===== config.mk =====
export PLATFORM = ihp-sg13g2
export DESIGN_NAME = stopwatch_ctrl
export DESIGN_NICKNAME = d
export VERILOG_FILES = /design/src/rtl/stopwatch_ctrl.sv
export SDC_FILE = /design/constraint.sdc
export NUM_CORES = 1
export LEC_CHECK = 0
export ABC_CLOCK_PERIOD_IN_PS = 2400
export BUFFER_PORTS_ARGS = -buffer_cell sg13g2_buf_2
export CAP_MARGIN = 10
export CORE_ASPECT_RATIO = 0.5
export CORE_MARGIN = 17
export CORE_UTILIZATION = 60
export CTS_CLUSTER_SIZE = 5
export DETAILED_ROUTE_END_ITERATION = 7
export PLACE_DENSITY = 0.93
export SYNTH_ARGS = -nofsm -noshare
export SYNTH_HDL_FRONTEND = slang
export SYNTH_SLANG_ARGS = --single-unit
export TNS_END_PERCENT = 100

===== constraint.sdc =====
create_clock -name clk -period 2.4 [get_ports clk]
set_input_delay 0.24 -clock clk [delete_from_list [all_inputs] [get_ports clk]]
set_output_delay 0.24 -clock clk [all_outputs]
set_load 0.02 [all_outputs]

===== src/rtl/stopwatch_ctrl.sv =====
// mm:ss BCD stopwatch with run/pause, blinking field adjust and a 4-digit
// multiplexed active-low 7-segment driver.
module stopwatch_ctrl #(
    parameter int CLK_HZ  = 100_000_000,
    parameter int SCAN_HZ = 1000,
    parameter int MAX_MIN = 59
) (
    input  logic        clk,
    input  logic        rst,
    input  logic        pause_btn,
    input  logic        adj,
    input  logic        sel,
    output logic [7:0]  seg,
    output logic [3:0]  an,
    output logic [15:0] time_bcd,
    output logic        running
);

    localparam int PRE_W     = $clog2(CLK_HZ);
    localparam int SCAN_DIV  = CLK_HZ / (4 * SCAN_HZ);
    localparam int SCAN_W    = $clog2(SCAN_DIV);
    localparam int BLINK_DIV = CLK_HZ / 4;
    localparam int BLINK_W   = $clog2(BLINK_DIV);

    localparam logic [PRE_W-1:0]   PRE_MAX     = PRE_W'(CLK_HZ - 1);
    localparam logic [PRE_W-1:0]   ADJ_MAX     = PRE_W'(CLK_HZ / 2 - 1);
    localparam logic [SCAN_W-1:0]  SCAN_MAX    = SCAN_W'(SCAN_DIV - 1);
    localparam logic [BLINK_W-1:0] BLINK_MAX   = BLINK_W'(BLINK_DIV - 1);
    localparam logic [7:0]         MAX_MIN_BCD = {4'(MAX_MIN / 10), 4'(MAX_MIN % 10)};

    typedef enum logic {PAUSED = 1'b0, RUNNING = 1'b1} run_state_t;

    run_state_t          state, state_next;
    logic                adj_q;
    logic [PRE_W-1:0]    pre;
    logic                adj_edge, sec_tick, adj_tick;
    logic [15:0]         time_next;
    logic [SCAN_W-1:0]   scan_cnt;
    logic [1:0]          scan_idx;
    logic [BLINK_W-1:0]  blink_cnt;
    logic                blink_phase;
    logic [3:0]          digit;
    logic                blank;

    // Returns {carry, next} for a 00..59 BCD seconds field.
    function automatic logic [8:0] sec_inc(input logic [7:0] s);
        logic [8:0] r;
        r = {1'b0, s};
        if (s[3:0] == 4'd9) begin
            r[3:0] = 4'd0;
            if (s[7:4] == 4'd5) begin
                r[7:4] = 4'd0;
                r[8]   = 1'b1;
            end else begin
                r[7:4] = s[7:4] + 4'd1;
            end
        end else begin
            r[3:0] = s[3:0] + 4'd1;
        end
        return r;
    endfunction

    function automatic logic [7:0] min_inc(input logic [7:0] m);
        logic [7:0] r;
        r = m;
        if (m == MAX_MIN_BCD) begin
            r = 8'h00;
        end else if (m[3:0] == 4'd9) begin
            r[3:0] = 4'd0;
            r[7:4] = m[7:4] + 4'd1;
        end else begin
            r[3:0] = m[3:0] + 4'd1;
        end
        return r;
    endfunction

    function automatic logic [7:0] seg_decode(input logic [3:0] d);
        case (d)
            4'd0: return 8'hC0;
            4'd1: return 8'hF9;
            4'd2: return 8'hA4;
            4'd3: return 8'hB0;
            4'd4: return 8'h99;
            4'd5: return 8'h92;
            4'd6: return 8'h82;
            4'd7: return 8'hF8;
            4'd8: return 8'h80;
            4'd9: return 8'h90;
            default: return 8'hFF;
        endcase
    endfunction

    // Run/pause state machine; the state itself is the running output.
    always_ff @(posedge clk or posedge rst) begin
        if (rst) state <= PAUSED;
        else     state <= state_next;
    end

    always_comb begin
        state_next = state;
        if (pause_btn && !adj)
            state_next = (state == RUNNING) ? PAUSED : RUNNING;
    end

    assign running = (state == RUNNING);

    // One prescaler serves both the 1 s run tick and the half-second adjust tick.
    assign adj_edge = adj ^ adj_q;
    assign sec_tick = !adj && !adj_edge && running && (pre == PRE_MAX);
    assign adj_tick = adj && !adj_edge && (pre == ADJ_MAX);

    always_ff @(posedge clk or posedge rst) begin
        if (rst) begin
            adj_q <= 1'b0;
            pre   <= '0;
        end else begin
            adj_q <= adj;
            if (adj_edge)
                pre <= '0;
            else if (adj)
                pre <= (pre == ADJ_MAX) ? '0 : pre + 1'b1;
            else if (running)
                pre <= (pre == PRE_MAX) ? '0 : pre + 1'b1;
        end
    end

    always_comb begin
        logic [8:0] s_next;
        time_next = time_bcd;
        s_next    = sec_inc(time_bcd[7:0]);
        if (sec_tick) begin
            time_next[7:0] = s_next[7:0];
            if (s_next[8])
                time_next[15:8] = min_inc(time_bcd[15:8]);
        end else if (adj_tick) begin
            if (sel) time_next[7:0]  = s_next[7:0];
            else     time_next[15:8] = min_inc(time_bcd[15:8]);
        end
    end

    always_ff @(posedge clk or posedge rst) begin
        if (rst) time_bcd <= 16'h0000;
        else     time_bcd <= time_next;
    end

    always_comb begin
        case (scan_idx)
            2'd0:    digit = time_bcd[3:0];
            2'd1:    digit = time_bcd[7:4];
            2'd2:    digit = time_bcd[11:8];
            default: digit = time_bcd[15:12];
        endcase
        // sel = 1 blinks digits 0/1 (seconds), sel = 0 blinks digits 2/3 (minutes).
        blank = adj && blink_phase && (sel ? !scan_idx[1] : scan_idx[1]);
    end

    always_ff @(posedge clk or posedge rst) begin
        if (rst) begin
            blink_cnt   <= '0;
            blink_phase <= 1'b0;
        end else if (!adj) begin
            blink_cnt   <= '0;
            blink_phase <= 1'b0;
        end else if (blink_cnt == BLINK_MAX) begin
            blink_cnt   <= '0;
            blink_phase <= !blink_phase;
        end else begin
            blink_cnt   <= blink_cnt + 1'b1;
        end
    end

    always_ff @(posedge clk or posedge rst) begin
        if (rst) begin
            scan_cnt <= '0;
            scan_idx <= 2'd0;
            an       <= 4'hF;
            seg      <= 8'hFF;
        end else if (scan_cnt == SCAN_MAX) begin
            scan_cnt <= '0;
            scan_idx <= scan_idx + 2'd1;
            an       <= blank ? 4'hF : ~(4'b0001 << scan_idx);
            seg      <= blank ? 8'hFF : seg_decode(digit);
        end else begin
            scan_cnt <= scan_cnt + 1'b1;
        end
    end

endmodule


===== ihp-sg13g2_excerpts/config.mk =====
# From ihp-sg13g2/config.mk (excerpt)
# The design's config.mk overrides what is set with ?=.
export DONT_USE_CELLS += \
sg13g2_lgcp_1 \
sg13g2_sighold \
sg13g2_slgcp_1 \
sg13g2_dfrbp_2
export IO_PLACER_V ?= Metal2
export IO_PLACER_H ?= Metal3
export MIN_ROUTING_LAYER    ?= Metal2
export MAX_ROUTING_LAYER    ?= Metal5

===== ihp-sg13g2_excerpts/tech.lef =====
# From ihp-sg13g2/lef/sg13g2_tech.lef (excerpt)
LAYER Metal2
  TYPE ROUTING ;
  DIRECTION VERTICAL ;
  PITCH 0.48 ;
  WIDTH 0.20 ;
END Metal2
LAYER Metal3
  TYPE ROUTING ;
  DIRECTION HORIZONTAL ;
  PITCH 0.42 ;
  WIDTH 0.20 ;
END Metal3
LAYER Metal4
  TYPE ROUTING ;
  DIRECTION VERTICAL ;
  PITCH 0.48 ;
  WIDTH 0.20 ;
END Metal4
LAYER Metal5
  TYPE ROUTING ;
  DIRECTION HORIZONTAL ;
  PITCH 0.42 ;
  WIDTH 0.20 ;
END Metal5
# From ihp-sg13g2/lef/sg13g2_stdcell.lef (excerpt)
SITE CoreSite
  CLASS CORE ;
  SIZE 0.48 BY 3.78 ;
END CoreSite

===== ihp-sg13g2_excerpts/setRC.tcl =====
# From ihp-sg13g2/setRC.tcl (excerpt)
# Resistance in kohm and capacitance in pF, per um of wire. Final timing uses extracted values instead.
set_layer_rc -layer Metal2 -resistance 2.53519E-03 -capacitance 1.69121E-04
set_layer_rc -layer Metal3 -resistance 1.54329E-03 -capacitance 1.82832E-04
set_layer_rc -layer Metal4 -resistance 6.31424E-04 -capacitance 1.66454E-04
set_layer_rc -layer Metal5 -resistance 6.84051E-04 -capacitance 8.57431E-05
set_wire_rc -signal -resistance 2.07259E-03 -capacitance 1.73072E-04
set_wire_rc -clock -resistance 2.48603E-03 -capacitance 1.44812E-04

===== ihp-sg13g2_excerpts/cells.lib =====
/* Excerpt of the cell library that the flow read, with its values unchanged. Cells: for some kinds
   of gate, the type with the most total area after synthesis of run 1. Some cells of the worst
   setup path after layout of run 1 are included. Delay tables are given for some arcs of that path.
   Where several tables fit an arc's edges, the slowest sets its delay; tables that set no delay on
   this path are left out. Further tables are examples, with their first few index points only.
   Everything else is left out. */
/* ihp-sg13g2/lib/sg13g2_stdcell_typ_1p20V_25C.lib */
library (sg13g2_stdcell_typ_1p20V_25C) {
  delay_model : table_lookup;
  capacitive_load_unit (1,pf);
  leakage_power_unit : "1pW";
  time_unit : "1ns";
  voltage_unit : "1V";
  nom_temperature : 25;
  nom_voltage : 1.2;
  operating_conditions (sg13g2_stdcell_typ_1p20V_25C) {
    process : 1;
    temperature : 25;
    voltage : 1.2;
  }
  power_lut_template (POWER_7x7ds1) {
    variable_1 : input_transition_time;
    variable_2 : total_output_net_capacitance;
  }
  lu_table_template (TIMING_DELAY_7x7ds1) {
    variable_1 : input_net_transition;
    variable_2 : total_output_net_capacitance;
  }
  power_lut_template (passive_POWER_7x1ds1) {
    variable_1 : input_transition_time;
  }
  cell (sg13g2_a21o_1) {
    area : 12.7008;
    pin (X) {
      direction : "output";
      function : "((A1*A2)+B1)";
      max_capacitance : 0.3;
      timing () {
        related_pin : "B1";
        timing_sense : positive_unate;
        timing_type : combinational;
        when : "(A1 * !A2)";
        cell_rise (TIMING_DELAY_7x7ds1) {
          index_1 ("0.0186, 0.0966, 0.174, 0.3294, 0.6408, 1.263, 2.5074");
          index_2 ("0.001, 0.0234, 0.039, 0.0648, 0.108, 0.18, 0.3");
          values ( \
            "0.0528939, 0.119182, 0.162454, 0.234033, 0.353477, 0.552233, 0.883901", \
            "0.0869486, 0.154797, 0.198204, 0.269648, 0.389098, 0.588219, 0.919637", \
            "0.1082, 0.178382, 0.221807, 0.293328, 0.412742, 0.611809, 0.94361", \
            "0.137853, 0.21279, 0.256154, 0.327663, 0.447181, 0.64617, 0.977618", \
            "0.178423, 0.263195, 0.306937, 0.377996, 0.497731, 0.696729, 1.02797", \
            "0.22932, 0.331993, 0.376173, 0.446838, 0.56613, 0.765371, 1.09687", \
            "0.294517, 0.42102, 0.470715, 0.5439, 0.663556, 0.86313, 1.19448" \
          );
        }
      }
    }
    pin (A1) {
      direction : "input";
      capacitance : 0.00271758;
    }
    pin (A2) {
      direction : "input";
      capacitance : 0.00280734;
    }
    pin (B1) {
      direction : "input";
      capacitance : 0.00263163;
    }
  }
  cell (sg13g2_dfrbpq_1) {
    area : 48.9888;
    cell_leakage_power : 510.516;
    pin (Q) {
      direction : "output";
      function : "IQ";
      max_capacitance : 0.3;
    }
    pin (CLK) {
      direction : "input";
      capacitance : 0.00276968;
      internal_power () {
        rise_power (passive_POWER_7x1ds1) {
          index_1 ("0.0186, 0.0966, 0.174");
          values ( \
            "0.0110468, 0.0106605, 0.0106869" \
          );
        }
      }
    }
    pin (D) {
      direction : "input";
      capacitance : 0.00141962;
    }
    pin (RESET_B) {
      direction : "input";
      capacitance : 0.00508666;
    }
    ff (IQ,IQN) {
      clear : "RESET_B'";
      clocked_on : "CLK";
      next_state : "D";
    }
  }
  cell (sg13g2_nand2_1) {
    area : 7.2576;
    cell_leakage_power : 81.2456;
    pin (Y) {
      direction : "output";
      function : "!(A*B)";
      max_capacitance : 0.3;
    }
    pin (A) {
      direction : "input";
      capacitance : 0.00288593;
    }
    pin (B) {
      direction : "input";
      capacitance : 0.00297812;
    }
  }
  cell (sg13g2_nand4_1) {
    area : 10.8864;
    pin (Y) {
      direction : "output";
      function : "!(A*B*C*D)";
      max_capacitance : 0.3;
      timing () {
        related_pin : "D";
        timing_sense : negative_unate;
        timing_type : combinational;
        cell_fall (TIMING_DELAY_7x7ds1) {
          index_1 ("0.0186, 0.0966, 0.174, 0.3294, 0.6408, 1.263, 2.5074");
          index_2 ("0.001, 0.0234, 0.039, 0.0648, 0.108, 0.18, 0.3");
          values ( \
            "0.0829563, 0.26089, 0.383439, 0.585524, 0.924268, 1.4886, 2.429", \
            "0.108794, 0.289985, 0.412895, 0.615797, 0.954387, 1.51909, 2.45905", \
            "0.1265, 0.313436, 0.436884, 0.639755, 0.978807, 1.54337, 2.48389", \
            "0.15249, 0.354015, 0.480567, 0.684932, 1.02435, 1.58912, 2.53059", \
            "0.187634, 0.422377, 0.557601, 0.77073, 1.11463, 1.68012, 2.62139", \
            "0.228723, 0.531543, 0.685669, 0.918641, 1.28188, 1.86062, 2.80524", \
            "0.284925, 0.693449, 0.885356, 1.15815, 1.56272, 2.18255, 3.1595" \
          );
        }
      }
    }
    pin (A) {
      direction : "input";
      capacitance : 0.00287103;
    }
    pin (B) {
      direction : "input";
      capacitance : 0.00301034;
    }
    pin (C) {
      direction : "input";
      capacitance : 0.00302907;
    }
    pin (D) {
      direction : "input";
      capacitance : 0.00299934;
    }
  }
  cell (sg13g2_nor2_1) {
    area : 7.2576;
    cell_leakage_power : 82.9235;
    pin (Y) {
      direction : "output";
      function : "!(A+B)";
      max_capacitance : 0.3;
    }
    pin (A) {
      direction : "input";
      capacitance : 0.00304068;
    }
    pin (B) {
      direction : "input";
      capacitance : 0.00291906;
    }
  }
  cell (sg13g2_nor4_1) {
    area : 10.8864;
    pin (Y) {
      direction : "output";
      function : "!(A+B+C+D)";
      max_capacitance : 0.3;
      timing () {
        related_pin : "A";
        timing_sense : negative_unate;
        timing_type : combinational;
        cell_rise (TIMING_DELAY_7x7ds1) {
          index_1 ("0.0186, 0.0966, 0.174, 0.3294, 0.6408, 1.263, 2.5074");
          index_2 ("0.001, 0.0234, 0.039, 0.0648, 0.108, 0.18, 0.3");
          values ( \
            "0.11587, 0.382602, 0.56597, 0.868755, 1.37557, 2.22015, 3.62772", \
            "0.141161, 0.408673, 0.592505, 0.895954, 1.40331, 2.24826, 3.6561", \
            "0.158012, 0.427982, 0.612178, 0.915749, 1.42368, 2.26837, 3.67606", \
            "0.18102, 0.462158, 0.646941, 0.950795, 1.46273, 2.30383, 3.71338", \
            "0.208862, 0.519243, 0.710474, 1.01744, 1.52613, 2.37165, 3.78028", \
            "0.236476, 0.607658, 0.814623, 1.13724, 1.65633, 2.50466, 3.91235", \
            "0.267911, 0.735866, 0.97832, 1.33281, 1.88841, 2.76148, 4.1777" \
          );
        }
      }
    }
    pin (A) {
      direction : "input";
      capacitance : 0.00298675;
    }
    pin (B) {
      direction : "input";
      capacitance : 0.003003;
    }
    pin (C) {
      direction : "input";
      capacitance : 0.00297233;
    }
    pin (D) {
      direction : "input";
      capacitance : 0.00283259;
    }
  }
  cell (sg13g2_xnor2_1) {
    area : 14.5152;
    cell_leakage_power : 194.767;
    pin (Y) {
      direction : "output";
      function : "!(A^B)";
      max_capacitance : 0.3;
      internal_power () {
        related_pin : "B";
        rise_power (POWER_7x7ds1) {
          index_1 ("0.0186, 0.0966");
          index_2 ("0.001, 0.0234");
          values ( \
            "0.00795466, 0.0079216", \
            "0.00761747, 0.00777512" \
          );
        }
      }
    }
    pin (A) {
      direction : "input";
      capacitance : 0.00562179;
    }
    pin (B) {
      direction : "input";
      capacitance : 0.00508831;
    }
  }
}

## Word-level counts from Yosys, hierarchy flattened

Memory sizes are Yosys's and may differ from the RTL's.
Index checks and enable logic that the tools add are counted.

| word-level totals | value |
|---|---|
| memory bits (read-only) | 112 |
| input bits | 5 |
| output and inout bits | 29 |
| word-level logic and storage cells | 81 |
| memories kept | 1 |
| flip-flop bits (word level) | 100 |

| operators by class | value |
|---|---|
| reduce and logical (&&, ||, !) cells | 18 |
| multiplexer cells | 27 |
| equality and inequality tests | 13 |
| shift operators | 1 |
| bitwise logic cells | 2 |
| add/subtract/negate cells | 8 |

Memory list:

| name | depth | bits a word | read ports | clocked after memory_dff | wr ports | line | RTL |
|---|---|---|---|---|---|---|---|
| (name not given) | 16 | 7 | 1 | 0 | 0 | 78 | `case (d)` |

Operators with widths:

| cell | number |
|---|---|
| $mux 27 | 5 |
| $mux 25 | 2 |
| $mux 8 | 5 |
| $mux 16 | 2 |
| $add 27x1->27 const B | 1 |
| $eq 27x26->1 const B | 1 |
| $eq 27x27->1 const B | 1 |
| $add 25x1->25 const B | 1 |
| $eq 25x25->1 const B | 1 |
| $mux 4 | 5 |
| $add 4x1->4 const B | 4 |
| $add 15x1->15 const B | 1 |
| $eq 15x15->1 const B | 1 |
| $mux 15 | 1 |
| $pmux 4 s3 | 1 |
| $eq 4x4->1 const B | 2 |
| $eq 8x7->1 const B | 1 |
| $logic_and 1x1->1 | 8 |
| $ne 2x1->1 const B | 3 |
| $mux 1 | 5 |
| $mux 5 | 1 |
| $eq 4x3->1 const B | 1 |
| $logic_not 1->1 | 4 |
| $not 4->4 | 1 |
| other kinds (10) | 11 |

## Logic depth before layout (Yosys ltp)

Gate-level depths: netlist of run 1.

| logic depth | value |
|---|---|
| depth after elaboration | 7 |
| gate-level depth with buffers | 9 |
| mapped depth without buffers | 6 |

## Worst setup path before layout of run 1

OpenSTA, ideal clock, no wires.

| path | value |
|---|---|
| path type | register -> register |
| from | register blink_cnt[0] |
| to | register blink_cnt[22] |
| cell stages (with the launch flop) | 8 |
| buffers on the path | 1 |
| data arrival time | 1.361 ns |
| period minus slack after synthesis | 1.482 ns |
| setup slack | 0.918 ns |
| library setup time | 0.120 ns |
| data required time | 2.280 ns |
| path through | dfrbpq_1 > and4_1 > buf_8 > nand4_1 > nor4_2 > nand4_1 > xor2_1 > nor2_2 |

| on the way | value |
|---|---|
| longest elaborated chain between the ends | 3 |
| elaborated cells between the ends (all ways) | 4 |
| classes of those cells | 1 x add/sub; 1 x eq/ne; 2 x mux |

Ends and longest elaborated chain:

| item | line | RTL |
|---|---|---|
| start: declaration | 40 | `logic [BLINK_W-1:0] blink_cnt;` |
| start signal: assignment | 168 | `blink_cnt <= blink_cnt + 1'b1;` |
| $add 25x1->25 / $eq 25x25->1 (equally long branches) | 168, 164 |  |
| $mux 25 * | 164 | `end else if (blink_cnt == BLINK_MAX) begin` |
| $mux 25 * | 161 | `end else if (!adj) begin` |

Every way passes the cells marked *; elsewhere a longest branch is shown, timed or not.
A chain may end at the register's enable or synchronous reset.

## Worst setup path after layout of run 1

| path | value |
|---|---|
| from | register pre[8] |
| to | register time_bcd[6] |

| on the way | value |
|---|---|
| longest elaborated chain between the ends | 4 |
| elaborated cells between the ends (all ways) | 8 |
| classes of those cells | 2 x eq/ne; 1 x mux; 5 x reduce/logical |

Ends and longest elaborated chain:

| item | line | RTL |
|---|---|---|
| start: declaration | 35 | `logic [PRE_W-1:0] pre;` |
| start signal: assignment | 121 | `pre <= (pre == ADJ_MAX) ? '0 : pre + 1'b1;` |
| start signal: assignment | 123 | `pre <= (pre == PRE_MAX) ? '0 : pre + 1'b1;` |
| $eq 27x27->1 / $eq 27x26->1 (equally long branches) | 109, 110 |  |
| $logic_and 1x1->1, on equally long branches | 109, 110 |  |
| $reduce_bool 2->1 (no line) | - |  |
| $reduce_and 2->1 (no line) | - |  |
| end signal: assignment | 143 | `else time_bcd <= time_next;` |
| end: declaration | 15 | `output logic [15:0] time_bcd,` |

Parallel ways exist; a longest one is shown, timed or not.

## Use of the excerpt's cells after synthesis of run 1

Cells by type:

| library cell | number | total area (sq um) |
|---|---|---|
| dfrbpq_1 | 99 | 4849.9 |
| xnor2_1 | 38 | 551.6 |
| nor2_1 | 63 | 457.2 |
| nand2_1 | 50 | 362.9 |
| nand4_1 | 21 | 228.6 |
| nor4_1 | 15 | 163.3 |
| a21o_1 | 4 | 50.8 |
| types not in the excerpt (24) | 276 | 2875.6 |
| total | 566 | 9539.9 |

## Cell delays on the worst setup path of the routed design of run 1

Extracted parasitics: loads include the wires, and delays are computed at the effective capacitance, not at the whole load.

| launch | value |
|---|---|
| path type | register -> register |
| launch clock arrival | 0.2973 ns |

Arcs:

| library cell | timing arc | edge in and out | wire delay to the input (ns) | input slew (ns) | output load (pF) | arc delay (ns) | arrival at the output (ns) |
|---|---|---|---|---|---|---|---|
| dfrbpq_1 | CLK to Q | rise to fall | 0.0000 | 0.0296 | 0.0249 | 0.2176 | 0.5149 |
| nor4_1 | A to Y | fall to rise | 0.0003 | 0.0822 | 0.0144 | 0.2969 | 0.8120 |
| nand4_1 | D to Y | rise to fall | 0.0003 | 0.2904 | 0.0126 | 0.2484 | 1.0608 |
| nor3_1 | C to Y | fall to rise | 0.0001 | 0.1814 | 0.0100 | 0.1861 | 1.2470 |
| a22oi_1 | A1 to Y | rise to fall | 0.0001 | 0.1747 | 0.0121 | 0.1572 | 1.4043 |
| buf_1 | A to X | fall to fall | 0.0001 | 0.1229 | 0.0408 | 0.1878 | 1.5922 |
| nor4_1 | C to Y | fall to rise | 0.0006 | 0.1315 | 0.0094 | 0.2307 | 1.8235 |
| a21o_1 | B1 to X | rise to rise | 0.0002 | 0.2149 | 0.0096 | 0.1434 | 1.9671 |

| at the end point | value |
|---|---|
| data arrival time | 1.9672 ns |
| data required time | 2.5702 ns |
| setup slack | 0.6029 ns |

==> results of run 1 <==
[sequential cells by signal (all words and copies together), names as in the netlist]
signal / cells
blink_cnt: 25
scan_idx: 2
running: 1
adj_q: 1
pre: 27
an: 4
blink_phase: 1
scan_cnt: 15
seg: 7
time_bcd: 16
[path summary, 6_finish.rpt]
kind                       depth (start not counted)           end        start  slack [ns]
hold / removal                                     3       running    pause_btn        0.14
setup / recovery                                   7   time_bcd[6]       pre[8]        0.60
setup reg to reg                                   7   time_bcd[6]       pre[8]        0.60
max in group asynchronous                          5  time_bcd[15]          rst        1.43
min in group asynchronous                          2  blink_cnt[2]          rst        0.21
hold reg to reg                                    1   scan_cnt[1]  scan_cnt[1]        0.28
[per-stage QoR]
stage | instance area, µm² | power, W | hold slack (ns) | cells
floorplan | 9540 | 0.00233 | 0.257 | 566
global placement | 9760 | 0.00236 | 0.268 | 593
detailed placement | 9760 | 0.00236 | 0.272 | 593
CTS | 10600 | 0.00388 | 0.130 | 623
global route | 10600 | 0.00396 | 0.137 | 623
finish | 10600 | 0.00386 | 0.141 | 623
[cell families after synthesis]
group           share of synthesized area [%]
other cells                            0.0761
compound gates                           4.66
flops                                    50.8
mux                                      3.50
buf+inv                                  5.19
simple gates                             25.4
xor+xnor                                 10.3
[power groups by stage]
stage	sequential, W	clock [W]	combinational, W
after CTS	0.00224	0.00153	0.000100
after global placement	0.00226	0	0.0000955
after global routing	0.00224	0.00160	0.000112
after floorplan	0.00227	0	0.0000646
after detailed placement	0.00226	0	0.0000987
final	0.00224	0.00152	0.000100
[metal layers]
| layer | up-vias | global-route usage (%) | wire, µm |
|---|---|---|---|
| Metal5 | - | 0 | 60 |
| Metal4 | 4 | 0.507 | 1060 |
| Metal3 | 200 | 11.4 | 6070 |
| Metal2 | 1908 | 23.3 | 8880 |
| Metal1 | 2077 | - | - |
[cells in the mapped netlist, drive strengths merged]
| cell | number |
|---|---|
| a21o | 4 |
| a21oi | 7 |
| a22oi | 7 |
| and2 | 23 |
| and3 | 5 |
| and4 | 7 |
| buf | 36 |
| dfrbpq | 99 |
| inv | 36 |
| mux2 | 10 |
| mux4 | 4 |
| nand2 | 50 |
| nand2b | 5 |
| nand3 | 28 |
| nand3b | 3 |
| nand4 | 21 |
| nor2 | 65 |
| nor2b | 11 |
| nor3 | 14 |
| nor4 | 17 |
| o21ai | 28 |
| or2 | 5 |
| or3 | 7 |
| or4 | 5 |
| tiehi | 1 |
| xnor2 | 38 |
| xor2 | 30 |
[worst max-delay path, stage by stage (launching register included)]
cell	delay, ns
dfrbpq_1	0.22
nor4_1	0.30
nand4_1	0.25
nor3_1	0.19
a22oi_1	0.16
buf_1	0.19
nor4_1	0.23
a21o_1	0.14
[final cells by class]
type / instances / share of cell area, %
Clock buffer: 17 / 7.09
Clock inverter: 13 / 0.669
Inverter: 36 / 1.85
Multi-Input combinational cell: 394 / 39.6
Sequential cell: 99 / 45.9
Tie cell: 1 / 0.0686
Timing Repair Buffer: 63 / 4.87
==> metrics, run 1 <==
area grow syn2layout 10.9%; Yosys top cell by area dfrbpq_1; Ports 34; syn_area_per_cell 16.9 µm²; clock share of power 39.3%; worst hold path type primary input to register; DRC 0; max-fanout violation count 1; final WL 16100 µm; Fill cells 633; Critical Path AT 1.97 ns; Clock Path Buffers 2; Crit. End Element register; pwr dens 365 nW/µm²; Internal Pwr Total 0.00327 W; gr ovfl total 0; most common cell after layout, fill and taps aside dfrbpq_1; Post-DP HPWL 11000 µm; maximum vdd drop 3.03 mV; Slew Limit Headroom 81.4%; Register Area 4850 µm²; final setup vio count 0; Setup Crit Path Kind register to register; final slew viol count 0; top post-synthesis cells by area dfrbpq_1, xnor2_1, nor2_1, xor2_1, nand2_1; Final Skew 0.00650 ns; Tcrit/Tclk final 74.9%; DP Worst Slack 0.740 ns; Antenna diodes 0; Critical Path Start Type register; Leak 383 nW; Distinct cells, synth 31; crit path time final 1.80 ns; Multi-input gate area 4190 µm²; Core Util, Final 68.5%; Die Height 123 µm; row count 23; Worst-path clk slew 0.03 ns; Core Region 15400 µm²; full die area 26200 µm²; Synth Net Count 571; register area share after synthesis 50.8%; later-pin clock latency in the skew report 0.30 ns; slew of the pin with the lowest slew margin 0.467 ns; First-pass DRT Iterations 4; max-cap violations 0; initial cell density of the core 61.8%; H-tree levels 4; # port buffers 32; final setup margin 0.603 ns; TNS Setup 0 ns; Die Wd 212 µm; initial antenna violation count 0; Gate Count Post-Synth 566; Post-CTS Hold Buffers 0; P_sw 0.000592 W; postcts setup bufs 0; Clock Root Buffer buf_8; RSZ-0062 raised after global routing false; share of layout cells above drive strength 1 8.51%; largest net degree at the start of global routing 17; Via-to-Cell Ratio 6.72; Num CTS Buffers 17; tap cells 0; critical path fanouts, max 8; most frequent cells in the layout dfrbpq_1, nor2_1, nand2_1, inv_1, xnor2_1; final-report hold violation count 0; failing checks max-fanout violations; post-cts repair resize count 0; GR Util All Layers 8.43%; outcome complete, but fails checks; via count 4189; GPL Wtd Cong 0.461; maximum clock rate 556 MHz; Net count, final 617; DR iter-0 viols 247; Mapped Area 9540 µm²; vias in the first global route 4042; clock sink count 99; drt wl/cell 25.8 µm; first-pass GRT wire length 26200 µm; Syn. warnings 1; TritonCTS clock tree done; antenna viol nets, final 0; switching part of the total 15.3%; sequential share of power 58.1%; share of the synthesized area in the top cell type 50.8%; combinational power share 2.6%; Synth Register Bits 99; Req. time, crit path 2.57 ns
No activity file was read; power rests on OpenSTA's default activity.
==> run 2: changes to the inputs <==
ABC_CLOCK_PERIOD_IN_PS = 1500   (was 2400)
CORE_UTILIZATION = 54   (was 60)
PLACE_DENSITY = 0.88   (was 0.93)
clock period = 1.5 ns   (was 2.4 ns; I/O delays follow)
==> metrics, run 2 (same netlist as run 1, synthesis figures left out) <==
outcome complete, but fails checks; failing checks max-fanout violations; First-pass DRT Iterations 4; DP Area 9970 µm²; slew of the pin with the lowest slew margin 0.404 ns; Num CTS Buffers 17; share of layout cells above drive strength 1 12.6%; critical path fanouts, max 4; DRC 0; Crit path largest cell delay 0.31 ns; WP depth 8; fin area 11000 µm²; Setup Crit Path Kind register to register; Post-CTS Hold Buffers 0; final WL 16100 µm; TNS Setup 0 ns; DR iter-0 viols 379; Slew Limit Headroom 83.9%; Final Skew 0.00805 ns; wire length on Metal3 6330 µm; worst r2r src pre[9]; maximum vdd drop 5.92 mV; crit path time final 1.47 ns; final setup vio count 0; later-pin clock latency in the skew report 0.30 ns; most used cell, CP nand3_1; Via-to-Cell Ratio 6.40; Net count, final 661; biggest regs pre x27, blink_cnt x25, time_bcd x16; Post-DP HPWL 11400 µm; Crit. End Element register; most common cell after layout, fill and taps aside dfrbpq_1; Critical Path AT 1.63 ns; most frequent cells in the layout dfrbpq_1, buf_1, nor2_1, nand2_1, inv_1; tap cells 0; crit path from pre[9]; max reg flops 27; Metal2 Routed Length 8870 µm; Fill cells 757; largest net degree at the start of global routing 17; Ports 34; vias in the first global route 4146; Clock Root Buffer buf_8; CP delay by family, top simple AND/OR/NAND/NOR gates; Req. time, crit path 1.67 ns; TritonCTS clock tree done; Core Region 17000 µm²; GR Util All Layers 7.54%; Leak 453 nW; # port buffers 32; WP buf/inv 2; full die area 28400 µm²; hold slack 0.0512 ns; worst-path cell chain buf_1 > nand3_1 > or4_1 > nor4_2 > buf_2 > nand3_1 > xor2_1 > nor2_1; hold path cells 3; final-report hold violation count 0; via count 4268; final setup margin 0.0317 ns; area grow syn2layout 15.7%; Die Wd 222 µm; first-pass GRT wire length 25400 µm; WL Metal4 935 µm; RSZ-0062 raised after global routing true; row count 24; critical path's slowest cell or4_1; Die Height 128 µm; initial antenna violation count 0; H-tree levels 4; clock sink count 99; Clock Path Buffers 2; initial cell density of the core 56.0%; gr ovfl total 0; antenna viol nets, final 0; final slew viol count 0; GPL Wtd Cong 0.455; pwr dens 560 nW/µm²; r2r worst-path depth 8; Tot Pwr 0.00618 W; Critical Path Start Type register; Tcrit/Tclk final 97.9%; worst hold path type primary input to register; max-cap violations 0; Hold Startpoint pause_btn; Biggest register pre; max-fanout violation count 1; maximum clock rate 681 MHz; DP Worst Slack 0.0176 ns; Antenna diodes 0; drt wl/cell 24.2 µm; Worst-path clk slew 0.03 ns
-- run 2: metrics by stage --
stage	utilization, %	instances
2_1_floorplan	-	566
3_3_place_gp	58.5	620
3_5_place_dp	58.5	620
4_1_cts	63.4	650
5_1_grt	64.8	667
6_report	64.8	667
-- run 2: power by group --
group | internal [W] | switching [W]
Sequential | 0.00356 | 0.0000272
Clock | 0.00162 | 0.000799
Combinational | 0.0000555 | 0.000112
Total | 0.00524 | 0.000937
-- run 2: area by class of cell --
cell class,count,area (µm²),area share [%]
inverters,36,198,1.79
clock buffers,17,749,6.79
clock inverters,13,70.8,0.641
tie cells,1,7.26,0.0658
multi-input cells,394,4270,38.7
flip-flops and latches,99,4860,44.1
repair buffers,107,876,7.94
-- run 2: routing by layer --
| metal | vias up | share of wire, % | global-route usage, % |
|---|---|---|---|
| Metal1 | 2166 | - | - |
| Metal2 | 1944 | 55 | 20.1 |
| Metal3 | 156 | 39 | 11.1 |
| Metal4 | 2 | 5.8 | 0.0798 |
| Metal5 | - | 0 | 0 |
-- run 2: timing repair --
action                     CTS  global route
cloned                       0             0
setup endpoints to repair    1            27
gates resized for setup      1            22
hold endpoints to repair     0             0
setup buffers                0            17
pin swaps                    1            15
-- run 2: worst min-delay path, stage by stage --
cell and delay [ns]:
buf_2 0.06, nand2b_1 0.04, xnor2_1 0.05
-- run 2: final timing paths --
kind                               end  slack (ns)
min reg2reg                scan_cnt[2]        0.28
min in group asynchronous      pre[22]        0.09
max in group asynchronous       seg[3]        0.91
min                            running        0.05
max reg2reg                    pre[23]        0.03
max                            pre[23]        0.03
==> run 3: changes to the inputs <==
SETUP_SLACK_MARGIN = 0.05   (was unset)
==> metrics, run 3 (same netlist as run 1, synthesis figures left out) <==
outcome complete, but fails checks; failing checks max-fanout violations; Net count, final 664; share of layout cells above drive strength 1 13.1%; row count 24; antenna viol nets, final 0; Fill cells 743; DP Area 9970 µm²; hold path cells 3; max reg flops 27; RSZ-0062 raised after global routing false; worst reg2reg endpoint pre[14]; Die Wd 222 µm; Setup Crit Path Kind register to register; GPL Wtd Cong 0.450; P_sw 0.000947 W; full die area 28400 µm²; sequential share of power 58.0%; final WL 16800 µm; critical path fanouts, max 8; Post-DP HPWL 11700 µm; worst-case hold path end point running; max-cap violations 0; pwr dens 558 nW/µm²; Tcrit/Tclk final 92.2%; Critical Path Start Type register; hold slack 0.0533 ns; busiest metal layer after global routing Metal2; Leak 452 nW; Num CTS Buffers 17; Die Height 128 µm; area grow syn2layout 16.3%; Final Skew 0.00690 ns; maximum vdd drop 13.2 mV; gr ovfl total 0; R2R Setup Slk 0.12 ns; vias in the first global route 4224; crit path from pre[13]; combinational power share 2.8%; most frequent cells in the layout dfrbpq_1, buf_1, nor2_1, inv_1, nand2_1; DRC 0; later-pin clock latency in the skew report 0.30 ns; Critical Path AT 1.55 ns; slew of the pin with the lowest slew margin 0.325 ns; Crit. End Element register; Worst-path clk slew 0.03 ns; First-pass DRT Iterations 5; biggest regs pre x27, blink_cnt x25, time_bcd x16; via count 4350; final slew viol count 0; clock share of power 39.1%; Hold Startpoint pause_btn; Biggest register pre; largest net degree at the start of global routing 17; final-report hold violation count 0; most common cell after layout, fill and taps aside dfrbpq_1; grt Metal2 use 21.5%; drt wl/cell 25.0 µm; Metal3 Resource Use GR 11.1%; Clock Path Buffers 2; Via-to-Cell Ratio 6.49; TritonCTS clock tree done; DR iter-0 viols 398; crit path time final 1.38 ns; switching part of the total 15.3%; H-tree levels 4; maximum clock rate 723 MHz; initial antenna violation count 0; Antenna diodes 0; fin area 11100 µm²; tap cells 0; first-pass GRT wire length 26400 µm; max-fanout violation count 1; Clock Root Buffer buf_8; Internal Pwr Total 0.00524 W; final setup vio count 0; worst r2r src pre[13]; Slew Limit Headroom 87.0%; Global Route Metal4 Usage 0.463%; GR Util All Layers 7.92%; worst hold path type primary input to register; r2r worst-path depth 8; initial cell density of the core 56.0%; clock sink count 99; Req. time, crit path 1.67 ns; Ports 34; # port buffers 32; Core Region 17000 µm²
==> run 3: changes by cell type in the layout (fill, tap and decap cells not counted), sizes merged <==
cell,delta
buf,+3
==> run 3: worst max-delay path by stage <==
stage                         end  cells past startpoint
floorplan           blink_cnt[22]                      7
global placement     time_bcd[15]                      7
detailed placement   time_bcd[15]                      7
CTS                       pre[14]                      9
global route              pre[25]                      8
finish                    pre[14]                      8
==> run 3: power by group through the flow <==
| stage | Combinational, W | Sequential (W) | Clock, W |
|---|---|---|---|
| floorplan | 0.000103 | 0.00362 | 0 |
| global placement | 0.000163 | 0.00362 | 0 |
| detailed placement | 0.000167 | 0.00362 | 0 |
| CTS | 0.000171 | 0.00359 | 0.00245 |
| global route | 0.000197 | 0.00360 | 0.00255 |
| finish | 0.000176 | 0.00359 | 0.00242 |
==> run 3: worst max-delay path: stages, from the launching register on <==
cell      delay [ns]
dfrbpq_2        0.22
and4_1          0.19
nand4_1         0.19
buf_1           0.14
nor4_1          0.15
o21ai_1         0.10
buf_4           0.11
nand4_1         0.06
nand3_1         0.10
==> run 3: per-stage QoR <==
stage | std cells | setup TNS (ns) | total power, W | setup WS, ns | util (%)
final | 670 | 0 | 0.00619 | 0.118 | 65.1
after global placement | 621 | 0 | 0.00378 | 0.0806 | 58.5
after CTS | 656 | 0 | 0.00621 | 0.0392 | 63.7
after global routing | 670 | 0 | 0.00635 | 0.0115 | 65.1
after floorplan | 566 | 0 | 0.00372 | 0.0542 | -
after detailed placement | 621 | -0.0124 | 0.00379 | -0.0124 | 58.5
==> run 3: cell type report <==
type                            instances  area (µm²)  area share [%]
Clock inverter                         13        70.8           0.638
Multi-Input combinational cell        394        4290            38.7
Inverter                               36         198            1.78
Clock buffer                           17         749            6.76
Sequential cell                        99        4870            43.9
Tie cell                                1        7.26          0.0654
Timing Repair Buffer                  110         905            8.16
==> run 3: repair_timing <==
item                       4_1_cts  5_1_grt
setup buffers                    5       14
gates cloned                     0        0
setup endpoints to repair        8       41
hold buffers                     0        0
pin swaps                        3       17
gates resized for setup          3       27
==> run 3: layer usage <==
| metal | wire [µm] | part of all wire, % | up-vias |
|---|---|---|---|
| Metal5 | 15 | 0.090 | - |
| Metal4 | 1120 | 6.7 | 4 |
| Metal3 | 6350 | 38 | 194 |
| Metal2 | 9270 | 55 | 1979 |
| Metal1 | - | - | 2173 |
